===== config.mk =====
export PLATFORM = asap7
export DESIGN_NAME = adder_pipe
export DESIGN_NICKNAME = d
export VERILOG_FILES = /design/src/rtl/adder_pipe_pkg.sv /design/src/rtl/adder_pipe_stage.sv /design/src/rtl/adder_pipe.sv
export SDC_FILE = /design/constraint.sdc
export NUM_CORES = 1
export LEC_CHECK = 0
export ABC_AREA = 1
export BUFFER_PORTS_ARGS = -buffer_cell BUFx4_ASAP7_75t_R
export CAP_MARGIN = 10
export CORE_MARGIN = 1
export CORE_UTILIZATION = 53
export CORNER = WC
export DETAILED_ROUTE_END_ITERATION = 8
export GPL_TIMING_DRIVEN = 0
export PLACE_DENSITY = 0.79
export REMOVE_ABC_BUFFERS = 1
export SLEW_MARGIN = 0
export SYNTH_ARGS = -nofsm -noshare
export SYNTH_HDL_FRONTEND = slang
export SYNTH_HIERARCHICAL = 1
export SYNTH_MINIMUM_KEEP_SIZE = 0
export SYNTH_SLANG_ARGS = --single-unit
export TNS_END_PERCENT = 30

===== constraint.sdc =====
# times in ps, capacitances in fF
create_clock -name clk -period 1315 [get_ports clk]
set_input_delay 263 -clock clk [delete_from_list [all_inputs] [get_ports clk]]
set_output_delay 263 -clock clk [all_outputs]
set_load 5 [all_outputs]

===== src/rtl/adder_pipe_pkg.sv =====
// adder_pipe_pkg: shared helpers for the pipelined adder/subtractor.
//   chunk_w   - bits resolved per pipeline stage (WIDTH / STAGES)
//   params_ok - legality check for a WIDTH/STAGES pair
package adder_pipe_pkg;

    function automatic int unsigned chunk_w(input int unsigned width,
                                            input int unsigned stages);
        return (stages == 0) ? 0 : width / stages;
    endfunction

    function automatic logic params_ok(input int unsigned width,
                                       input int unsigned stages);
        return (width > 0) && (stages > 0) && ((width % stages) == 0);
    endfunction

endpackage


===== src/rtl/adder_pipe_stage.sv =====
// adder_pipe_stage: one pipeline stage of adder_pipe. Resolves carry-chain
// chunk IDX from the previous stage's registered carry and registers the
// result alongside the skewed operands and the partial sum.
//   clk, rst_n       - clock, asynchronous active-low reset
//   advance          - pipeline enable; all registers hold when low
//   in_valid/carry   - beat valid and carry into chunk IDX
//   in_a, in_b       - operands (b already inverted for subtract)
//   in_sum           - sum with chunks below IDX already resolved
//   out_*            - registered versions after resolving chunk IDX
//   out_ovf          - overflow for this beat, meaningful from the last stage
module adder_pipe_stage
    import adder_pipe_pkg::*;
#(
    parameter int unsigned WIDTH  = 16,
    parameter int unsigned STAGES = 4,
    parameter int unsigned IDX    = 0
) (
    input  logic             clk,
    input  logic             rst_n,
    input  logic             advance,
    input  logic             in_valid,
    input  logic             in_carry,
    input  logic [WIDTH-1:0] in_a,
    input  logic [WIDTH-1:0] in_b,
    input  logic [WIDTH-1:0] in_sum,
    output logic             out_valid,
    output logic             out_carry,
    output logic [WIDTH-1:0] out_a,
    output logic [WIDTH-1:0] out_b,
    output logic [WIDTH-1:0] out_sum,
    output logic             out_ovf
);

    localparam int unsigned CW = chunk_w(WIDTH, STAGES);
    localparam int unsigned LO = IDX * CW;

    logic [CW-1:0]    a_c;
    logic [CW-1:0]    b_c;
    logic [CW-1:0]    s_c;
    logic             c_nxt;
    logic [WIDTH-1:0] sum_nxt;
    logic             ovf_nxt;

    always_comb begin
        a_c            = in_a[LO +: CW];
        b_c            = in_b[LO +: CW];
        {c_nxt, s_c}   = {1'b0, a_c} + {1'b0, b_c} + {{CW{1'b0}}, in_carry};
        sum_nxt        = in_sum;
        sum_nxt[LO +: CW] = s_c;
        // a^b^s at the chunk MSB recovers the carry into that bit.
        ovf_nxt        = a_c[CW-1] ^ b_c[CW-1] ^ s_c[CW-1] ^ c_nxt;
    end

    always_ff @(posedge clk or negedge rst_n) begin
        if (!rst_n) begin
            out_valid <= 1'b0;
            out_carry <= 1'b0;
            out_a     <= '0;
            out_b     <= '0;
            out_sum   <= '0;
            out_ovf   <= 1'b0;
        end else if (advance) begin
            out_valid <= in_valid;
            out_carry <= c_nxt;
            out_a     <= in_a;
            out_b     <= in_b;
            out_sum   <= sum_nxt;
            out_ovf   <= ovf_nxt;
        end
    end

endmodule


===== src/rtl/adder_pipe.sv =====
// adder_pipe: valid/ready pipelined adder/subtractor with the carry chain
// split into STAGES chunks, one chunk resolved per stage.
//   clk, rst_n           - clock, asynchronous active-low reset
//   in_valid, in_ready   - input handshake
//   a, b, cin, sub       - operands, carry/borrow-in, subtract select
//   out_valid, out_ready - output handshake
//   sum, cout, ovf       - result, carry-out (NOT borrow on sub), overflow
module adder_pipe
    import adder_pipe_pkg::*;
#(
    parameter int unsigned WIDTH  = 16,
    parameter int unsigned STAGES = 4
) (
    input  logic             clk,
    input  logic             rst_n,
    input  logic             in_valid,
    output logic             in_ready,
    input  logic [WIDTH-1:0] a,
    input  logic [WIDTH-1:0] b,
    input  logic             cin,
    input  logic             sub,
    output logic             out_valid,
    input  logic             out_ready,
    output logic [WIDTH-1:0] sum,
    output logic             cout,
    output logic             ovf
);

    if (!params_ok(WIDTH, STAGES)) begin : g_bad_params
        $error("adder_pipe: WIDTH must be a nonzero multiple of STAGES");
    end

    logic             advance;
    logic             v_in_q;
    logic             c_in_q;
    logic [WIDTH-1:0] a_in_q;
    logic [WIDTH-1:0] b_in_q;

    // Index 0 is the operand capture register, index k+1 is stage k output.
    logic             v_pipe   [0:STAGES];
    logic             c_pipe   [0:STAGES];
    logic [WIDTH-1:0] a_pipe   [0:STAGES];
    logic [WIDTH-1:0] b_pipe   [0:STAGES];
    logic [WIDTH-1:0] s_pipe   [0:STAGES];
    logic             ovf_pipe [0:STAGES-1];

    assign advance = !out_valid || out_ready;
    assign in_ready = advance;

    // Operands are captured before the first chunk so every stage works from
    // registered inputs; results land STAGES edges after acceptance.
    always_ff @(posedge clk or negedge rst_n) begin
        if (!rst_n) begin
            v_in_q <= 1'b0;
            c_in_q <= 1'b0;
            a_in_q <= '0;
            b_in_q <= '0;
        end else if (advance) begin
            v_in_q <= in_valid;
            c_in_q <= cin ^ sub;
            a_in_q <= a;
            b_in_q <= sub ? ~b : b;
        end
    end

    assign v_pipe[0] = v_in_q;
    assign c_pipe[0] = c_in_q;
    assign a_pipe[0] = a_in_q;
    assign b_pipe[0] = b_in_q;
    assign s_pipe[0] = '0;

    for (genvar k = 0; k < STAGES; k++) begin : g_stage
        adder_pipe_stage #(
            .WIDTH  (WIDTH),
            .STAGES (STAGES),
            .IDX    (k)
        ) u_stage (
            .clk       (clk),
            .rst_n     (rst_n),
            .advance   (advance),
            .in_valid  (v_pipe[k]),
            .in_carry  (c_pipe[k]),
            .in_a      (a_pipe[k]),
            .in_b      (b_pipe[k]),
            .in_sum    (s_pipe[k]),
            .out_valid (v_pipe[k+1]),
            .out_carry (c_pipe[k+1]),
            .out_a     (a_pipe[k+1]),
            .out_b     (b_pipe[k+1]),
            .out_sum   (s_pipe[k+1]),
            .out_ovf   (ovf_pipe[k])
        );
    end

    assign out_valid = v_pipe[STAGES];
    assign sum       = s_pipe[STAGES];
    assign cout      = c_pipe[STAGES];
    assign ovf       = ovf_pipe[STAGES-1];

endmodule


==> results.cfg, run 1 <==
[status]
status = completed

[clocking]
cts.clk_slew.worst_paths_ps = 22
h-tree-depth = 4
root_buffer = BUFx4
clockBufferDepth = 2
clk_latency_ps = 123
post_cts_resized = 0
cts_tree = built
cts_setup_buffers = 0
cts_buffers = 17
cts_hold_buffers = 0
cts_sinks = 131

[critical_path]
cp_num_buf_inv = 6
cp-endpoint = in_ready
start_kind = register
r2r_cells = 12
cp.required_ps = 1052
crit_path_start = g_stage[3].u_stage/out_valid
slowest_delay_ps = 109
rrSetupSlack_ps = 569
r2r-end = g_stage[3].u_stage/out_ovf
crit_slowest_cell = NOR2x2
crit_cells = 7
rr_startpoint = g_stage[3].u_stage/out_valid
path_max_fanout = 98
critPathTopFamily = buffers and inverters
cp-end-kind = output port
path_class = reg -> out
crit_arrival_ps = 738
crit_chain = INVx2, BUFx10, INVx5, NOR2x2, INVx11, BUFx24, BUFx4

[floorplan]
start_util = 0.5398
io_pins = 58
die_x_um = 15.71
core-area_um2 = 184.4
rows = 50
die_h_um = 15.71
die-area_um2 = 246.7

[global_routing]
grt_most_used_layer = M2
use_m2 = 0.1729
grt_use_m3 = 0.1468
grt_max_degree = 99
gr-usage-m4 = 0.02742
grt_usage = 0.07587
overflow = 0
grt_pass1_wl_um = 2442
grt_pass1_vias = 5411

[power]
seqPwrFrac = 0.375
intPower_mw = 0.2986
vdd.ir_drop.worst_uv = 1211
p_leak_nw = 998.1
netSwitchingFraction = 0.3624
power_density_nw_per_um2 = 4106
p_sw_mw = 0.1703
p_comb_frac = 0.422
totalPowerFinal_mw = 0.4699
clockPowerShare = 0.203

[synthesis]
synthCells = 676
syn-cell-area_um2 = 99.57
yosysWarningCount = 36
avgSynthCellArea_um2 = 0.1473

[placed_design]
port_buffers = 57
place_inst = 916
place_area_um2 = 109.2
gp_congestion = 0.5389
dpl.hpwl_um = 937.5
pre_cts_ws_ps = 370.4

[detailed_routing]
firstDrtPassIters = 4
routedWlPerCell_um = 1.474
vias = 5443
ant_nets = 0
m3_length_um = 702
post-route-drc-count = 0
dr_wl_m4_um = 109
routed_wirelength_um = 1396
drt_iter0_drc = 244
m2Wirelength_um = 540
routed_via_density = 5.748

[sta]
period_share = 0.7609
fin_skew_ps = 8.891
hold_viol = 0
whs_ps = 80.92
setup_ws_ps = 314.4
tightest_slew_ps = 209.8
final.min_clock_period_ps = 1001
slew_headroom = 0.3442
grt_setup_unrepaired = false
finalSetupTns_ps = 0
fmax_mhz = 999.4
slew_viol_final = 0
finalSetupViolations = 0

[cells_and_area]
final_cell_count_no_fill = 947
final_cell_area_um2 = 114.4
layout.nets = 885
antenna_cells = 0
syn_to_final_growth_pct = 14.94
drive_gt1_frac = 0.1641
post-route-util = 0.6205

[worst_hold_path]
hp-class = reg -> reg

[flow_run]
max_cap_violations = 0
==> worst min-delay path by stage <==
| stage | startpoint | to | slack, ps | cells after the start |
|---|---|---|---|---|
| final | a_in_q[11] | a_in_q[11] | 81 | 1 |
| after detailed placement | a_in_q[11] | a_in_q[11] | 82 | 1 |
| after global placement | a_in_q[13] | a_in_q[13] | 81 | 1 |
| after global routing | a_in_q[14] | a_in_q[14] | 85 | 1 |
| after floorplan | a_in_q[0] | a_in_q[0] | 79 | 1 |
| after CTS | a_in_q[11] | a_in_q[11] | 82 | 1 |
==> cell usage in the layout (no fill, tap or decap), drive strengths merged <==
cell / count
AO21: 96
AOI21: 8
AOI22: 3
BUF: 87
DFFASRHQN: 131
FA: 12
INV: 170
NAND2: 13
NAND3: 17
NOR2: 102
OA21: 2
OAI21: 53
TIEHI: 131
XNOR2: 20
XOR2: 2
==> cell type report <==
| type | count | area [um^2] |
|---|---|---|
| flip-flops and latches | 131 | 49.66 |
| clock inverters | 6 | 0.4520 |
| tie cells | 131 | 5.730 |
| clock buffers | 25 | 4.811 |
| multi-input cells | 328 | 35.24 |
| well taps | 100 | 2.916 |
| inverters | 164 | 7.815 |
| fillers | 918 | 70.00 |
| repair buffers | 62 | 7.815 |
==> per-layer routing <==
| metal | share of wire | vias up |
|---|---|---|
| M1 | - | 2162 |
| M7 | 0 | - |
| M6 | 0 | 0 |
| M2 | 0.39 | 3043 |
| M5 | 0.031 | 0 |
| M3 | 0.50 | 202 |
| M4 | 0.078 | 36 |
==> power groups by stage <==
stage,Clock (mW),Combinational (mW),Sequential [mW]
after global routing,0.0999,0.210,0.179
after detailed placement,0,0.199,0.178
after floorplan,0,0.167,0.175
after global placement,0,0.195,0.177
final,0.0956,0.198,0.176
after CTS,0.0967,0.200,0.176
==> sequential cells by signal, indices dropped and copies added, names as in the netlist <==
| register | count |
|---|---|
| a_in_q | 16 |
| g_stage.u_stage/out_sum | 40 |
| c_in_q | 1 |
| g_stage.u_stage/out_ovf | 1 |
| g_stage.u_stage/out_a | 24 |
| v_in_q | 1 |
| g_stage.u_stage/out_b | 24 |
| g_stage.u_stage/out_valid | 4 |
| b_in_q | 16 |
| g_stage.u_stage/out_carry | 4 |
No activity file was read; power rests on OpenSTA's default activity.
==> inputs of run 2 (changes only) <==
- ABC_AREA: 1 -> 0
- clock period: 1315 -> 1030 ps (I/O delays scaled with it)
==> run 2 against run 1 <==
Net effect:
- synthesized cell count down 3.1%
- wire length up 2.5%
- area after synthesis is 5.8% lower
- sequential cell count stayed put
- core utilization up 2.3 points
- critical endpoint unchanged
- worst setup slack got worse by 100 ps
==> results.cfg, run 2 <==
[global_routing]
grt_max_degree = 55
grt_pass1_wl_um = 2443
grt_pass1_vias = 5379
grt_usage = 0.08138
overflow = 0

[cells_and_area]
final_cell_area_um2 = 110.4
final_cell_count_no_fill = 923
layout.nets = 865
final_cell_mix = INVx1, DFFASRHQNx1, TIEHIx1, AO21x1, AND2x2
antenna_cells = 0
largest_registers = g_stage.u_stage/out_sum x40, g_stage.u_stage/out_a x24, g_stage.u_stage/out_b x24
post-route-util = 0.6440
top_register = g_stage.u_stage/out_sum
largest_reg_flops = 40
drive_gt1_frac = 0.3180
layout_commonest_cell = INVx1
syn_to_final_growth_pct = 17.68

[clocking]
cts_buffers = 17
post_cts_resized = 0
h-tree-depth = 4
root_buffer = BUFx4
cts_setup_buffers = 0
clk_latency_ps = 122
clockBufferDepth = 2
cts.clk_slew.worst_paths_ps = 21
cts_sinks = 131
cts_tree = built
cts_hold_buffers = 0

[sta]
fmax_mhz = 1226
fin_skew_ps = 7.673
whs_ps = 81.93
setup_ws_ps = 214.2
slew_viol_final = 0
finalSetupTns_ps = 0
finalSetupViolations = 0
tightest_slew_ps = 262.3
final.min_clock_period_ps = 815.8
hold_viol = 0
period_share = 0.7921
slew_headroom = 0.1802
grt_setup_unrepaired = false

[placed_design]
place_area_um2 = 105.2
place_inst = 892
gp_congestion = 0.5281
port_buffers = 57
dpl.hpwl_um = 990.4
pre_cts_ws_ps = 222.4

[power]
netSwitchingFraction = 0.3134
intPower_mw = 0.4202
seqPwrFrac = 0.340
power_density_nw_per_um2 = 5556
totalPowerFinal_mw = 0.6134
p_comb_frac = 0.464
p_sw_mw = 0.1923
vdd.ir_drop.worst_uv = 1516
clockPowerShare = 0.196
p_leak_nw = 996.9

[detailed_routing]
vias = 5500
ant_nets = 0
routedWlPerCell_um = 1.550
drt_iter0_drc = 153
post-route-drc-count = 0
routed_via_density = 5.959
firstDrtPassIters = 4
routed_wirelength_um = 1431

[floorplan]
rows = 48
die_h_um = 15.31
core-area_um2 = 171.5
die-area_um2 = 234.2
die_x_um = 15.31
start_util = 0.5472
io_pins = 58

[synthesis]
yosysWarningCount = 36
synthCells = 655
avgSynthCellArea_um2 = 0.1432
syn-cell-area_um2 = 93.82

[worst_hold_path]
hp-class = in -> async

[critical_path]
cp.required_ps = 824
start_kind = primary input
crit_arrival_ps = 610
path_class = in -> out
path_max_fanout = 35
cp-end-kind = output port

[flow_run]
max_cap_violations = 0

[status]
status = completed
-- run 2: cell count changes in the layout (fill, tap and decap cells not counted), moves of 12 or more --
cell | previous run | this run
AND3x1 | 0 | 34
OAI21x1 | 53 | 1
XOR2x2 | 2 | 17
NOR2x1 | 98 | 4
AO21x2 | 3 | 32
OA21x2 | 2 | 17
AND2x2 | 0 | 84
NAND3x1 | 17 | 0
XNOR2x2 | 17 | 5
-- run 2: area by class of cell --
type                       count  area [um^2]
fill                         844        61.05
sequential                   131        49.66
multi-input combinational    316        31.96
timing repair buffer          66        8.311
inverter                     152        6.721
tie                          131        5.730
clock buffer                  29        5.088
tap                           96        2.799
clock inverter                 2       0.1458
-- run 2: final timing paths --
check	end	slack (ps)	depth (start not counted)	from
setup / recovery	in_ready	214	7	out_ready
hold / removal	a_in_q[1]	82	1	rst_n
setup reg to reg	g_stage[1].u_stage/out_b[9]	410	7	g_stage[3].u_stage/out_valid
hold reg to reg	g_stage[1].u_stage/out_valid	101	2	g_stage[1].u_stage/out_valid
max in group asynchronous	b_in_q[11]	826	2	rst_n
min in group clk	g_stage[1].u_stage/out_valid	101	2	g_stage[1].u_stage/out_valid
-- run 2: critical path, cell delays in order --
cell and delay (ps):
BUFx4 36, INVx3 62, NAND2x2 67, BUFx10 65
BUFx12 48, BUFx12 50, BUFx4 55
-- run 2: routing by layer --
| metal | up-vias | routed length, um | global-route usage |
|---|---|---|---|
| M1 | 2112 | - | - |
| M2 | 3059 | 501 | 0.1739 |
| M3 | 273 | 747 | 0.1670 |
| M4 | 56 | 125 | 0.02788 |
| M5 | 0 | 56 | 0.03203 |
| M6 | 0 | 0 | 0 |
| M7 | - | 0 | 0 |
-- run 2: power groups by stage --
| stage | sequential, mW | clock [mW] | combinational, mW |
|---|---|---|---|
| global placement | 0.210 | 0 | 0.278 |
| detailed placement | 0.211 | 0 | 0.284 |
| finish | 0.208 | 0.120 | 0.285 |
| global route | 0.211 | 0.126 | 0.300 |
| CTS | 0.209 | 0.121 | 0.286 |
| floorplan | 0.208 | 0 | 0.239 |
==> inputs of run 3 (changes only) <==
- PLACE_DENSITY: 0.79 -> 0.82
- clock period: 1030 -> 740 ps (I/O delays scaled with it)
==> run 3 against run 2 <==
Net effect:
- clock power is 46% higher
- worst hold slack worse by 66 ps
- first-iteration DRC count is 13% higher
- non-clock buffer count stayed put
- register-to-register slack worse by 290 ps
- sequential power is 39% higher
- cell area is 0.20% higher
- sequential share of layout area is 0.089 points lower
- core utilization is 0.13 points higher
- power is 40% higher
- critical endpoint unchanged
- highest routed layer unchanged
==> results.cfg, run 3 (synthesized netlist as in run 2, its figures left out) <==
[critical_path]
crit_arrival_ps = 473
r2r_cells = 7
critPathTopFamily = buffers and inverters
cp-end-kind = output port
rr_startpoint = g_stage[3].u_stage/out_valid
crit_chain = INVx2, BUFx10, NAND2x2, BUFx4
rrSetupSlack_ps = 121
start_kind = register
r2r-end = g_stage[1].u_stage/out_a[11]
cp_num_buf_inv = 3
cp.required_ps = 592
slowest_delay_ps = 93
path_max_fanout = 19
crit_slowest_cell = DFFASRHQNx1
path_class = reg -> out

[clocking]
cts_tree = built
cts_hold_buffers = 0
clk_latency_ps = 125
cts_buffers = 17
h-tree-depth = 4
post_cts_resized = 0
clockBufferDepth = 2
cts.clk_slew.worst_paths_ps = 22
cts_setup_buffers = 0
root_buffer = BUFx4
cts_sinks = 131

[flow_run]
max_cap_violations = 0

[detailed_routing]
routed_via_density = 5.818
routed_wirelength_um = 1383
vias = 5376
drt_iter0_drc = 173
routedWlPerCell_um = 1.497
ant_nets = 0
firstDrtPassIters = 3
post-route-drc-count = 0

[floorplan]
rows = 48
io_pins = 58
die_x_um = 15.31
core-area_um2 = 171.5
start_util = 0.5472
die_h_um = 15.31
die-area_um2 = 234.2

[sta]
grt_setup_unrepaired = false
setup_ws_ps = 119.3
fmax_mhz = 1611
period_share = 0.8388
hold_viol = 0
finalSetupViolations = 0
finalSetupTns_ps = 0
slew_headroom = 0.2178
whs_ps = 16.05
fin_skew_ps = 10.31
final.min_clock_period_ps = 620.7
tightest_slew_ps = 250.3
slew_viol_final = 0

[cells_and_area]
final_cell_count_no_fill = 924
antenna_cells = 0
final_cell_area_um2 = 110.6
top_register = g_stage.u_stage/out_sum
ff_latch_area_um2 = 49.66
post-route-util = 0.6452
largest_reg_flops = 40
layout_commonest_cell = INVx1
largest_registers = g_stage.u_stage/out_sum x40, g_stage.u_stage/out_a x24, g_stage.u_stage/out_b x24
fillers = 904
drive_gt1_frac = 0.3188
multi_input_area_um2 = 31.96
layout.nets = 865
final_cell_mix = INVx1, DFFASRHQNx1, TIEHIx1, AO21x1, AND2x2
syn_to_final_growth_pct = 17.92

[placed_design]
place_inst = 892
place_area_um2 = 105.2
port_buffers = 57
gp_congestion = 0.5318
pre_cts_ws_ps = 82.61
dpl.hpwl_um = 941.2

[global_routing]
grt_max_degree = 58
grt_usage = 0.07967
grt_pass1_vias = 5379
overflow = 0
grt_pass1_wl_um = 2384

[power]
vdd.ir_drop.worst_uv = 2414
p_leak_nw = 1002
power_density_nw_per_um2 = 7759
totalPowerFinal_mw = 0.8584

[status]
status = completed

[worst_hold_path]
hp-class = in -> async
run 3: cell types whose count changed in the layout (fill, tap and decap cells not counted):
cell	change
INVx5	+1
INVx3	+2
BUFx8	-4
BUFx10	+4
BUFx2	-2
run 3: cell type report:
class / count / share of cell area
clock buffer: 27 / 0.04573
timing repair buffer: 66 / 0.07512
multi-input combinational: 316 / 0.2889
inverter: 152 / 0.06075
tie: 131 / 0.05179
tap: 96 / 0.02530
sequential: 131 / 0.4489
clock inverter: 5 / 0.003558
run 3: worst max path at each step:
| stage | from | endpoint | slack [ps] | cells past startpoint |
|---|---|---|---|---|
| after global placement | g_stage[3].u_stage/out_valid | g_stage[1].u_stage/out_a[11] | -351 | 4 |
| final | g_stage[3].u_stage/out_valid | in_ready | 119 | 4 |
| after detailed placement | out_ready | g_stage[1].u_stage/out_a[11] | 83 | 7 |
| after floorplan | g_stage[3].u_stage/out_valid | g_stage[1].u_stage/out_a[10] | -160 | 4 |
| after global routing | g_stage[3].u_stage/out_valid | in_ready | 94 | 4 |
| after CTS | g_stage[3].u_stage/out_valid | in_ready | 119 | 4 |
run 3: power breakdown:
group	internal [mW]	switching (mW)
registers	0.268	0.0206
logic	0.208	0.185
clock network	0.111	0.0636
total	0.588	0.270
run 3: layer usage:
layer  vias to the layer above  track usage  part of all wire  wire, um
M1                        2114            -                 -         -
M2                        2987       0.1654              0.36       493
M3                         214       0.1655              0.52       717
M4                          61      0.02839             0.079       109
M5                           0      0.03238             0.046        64
M6                           0            0                 0         0
M7                           -            0                 0         0
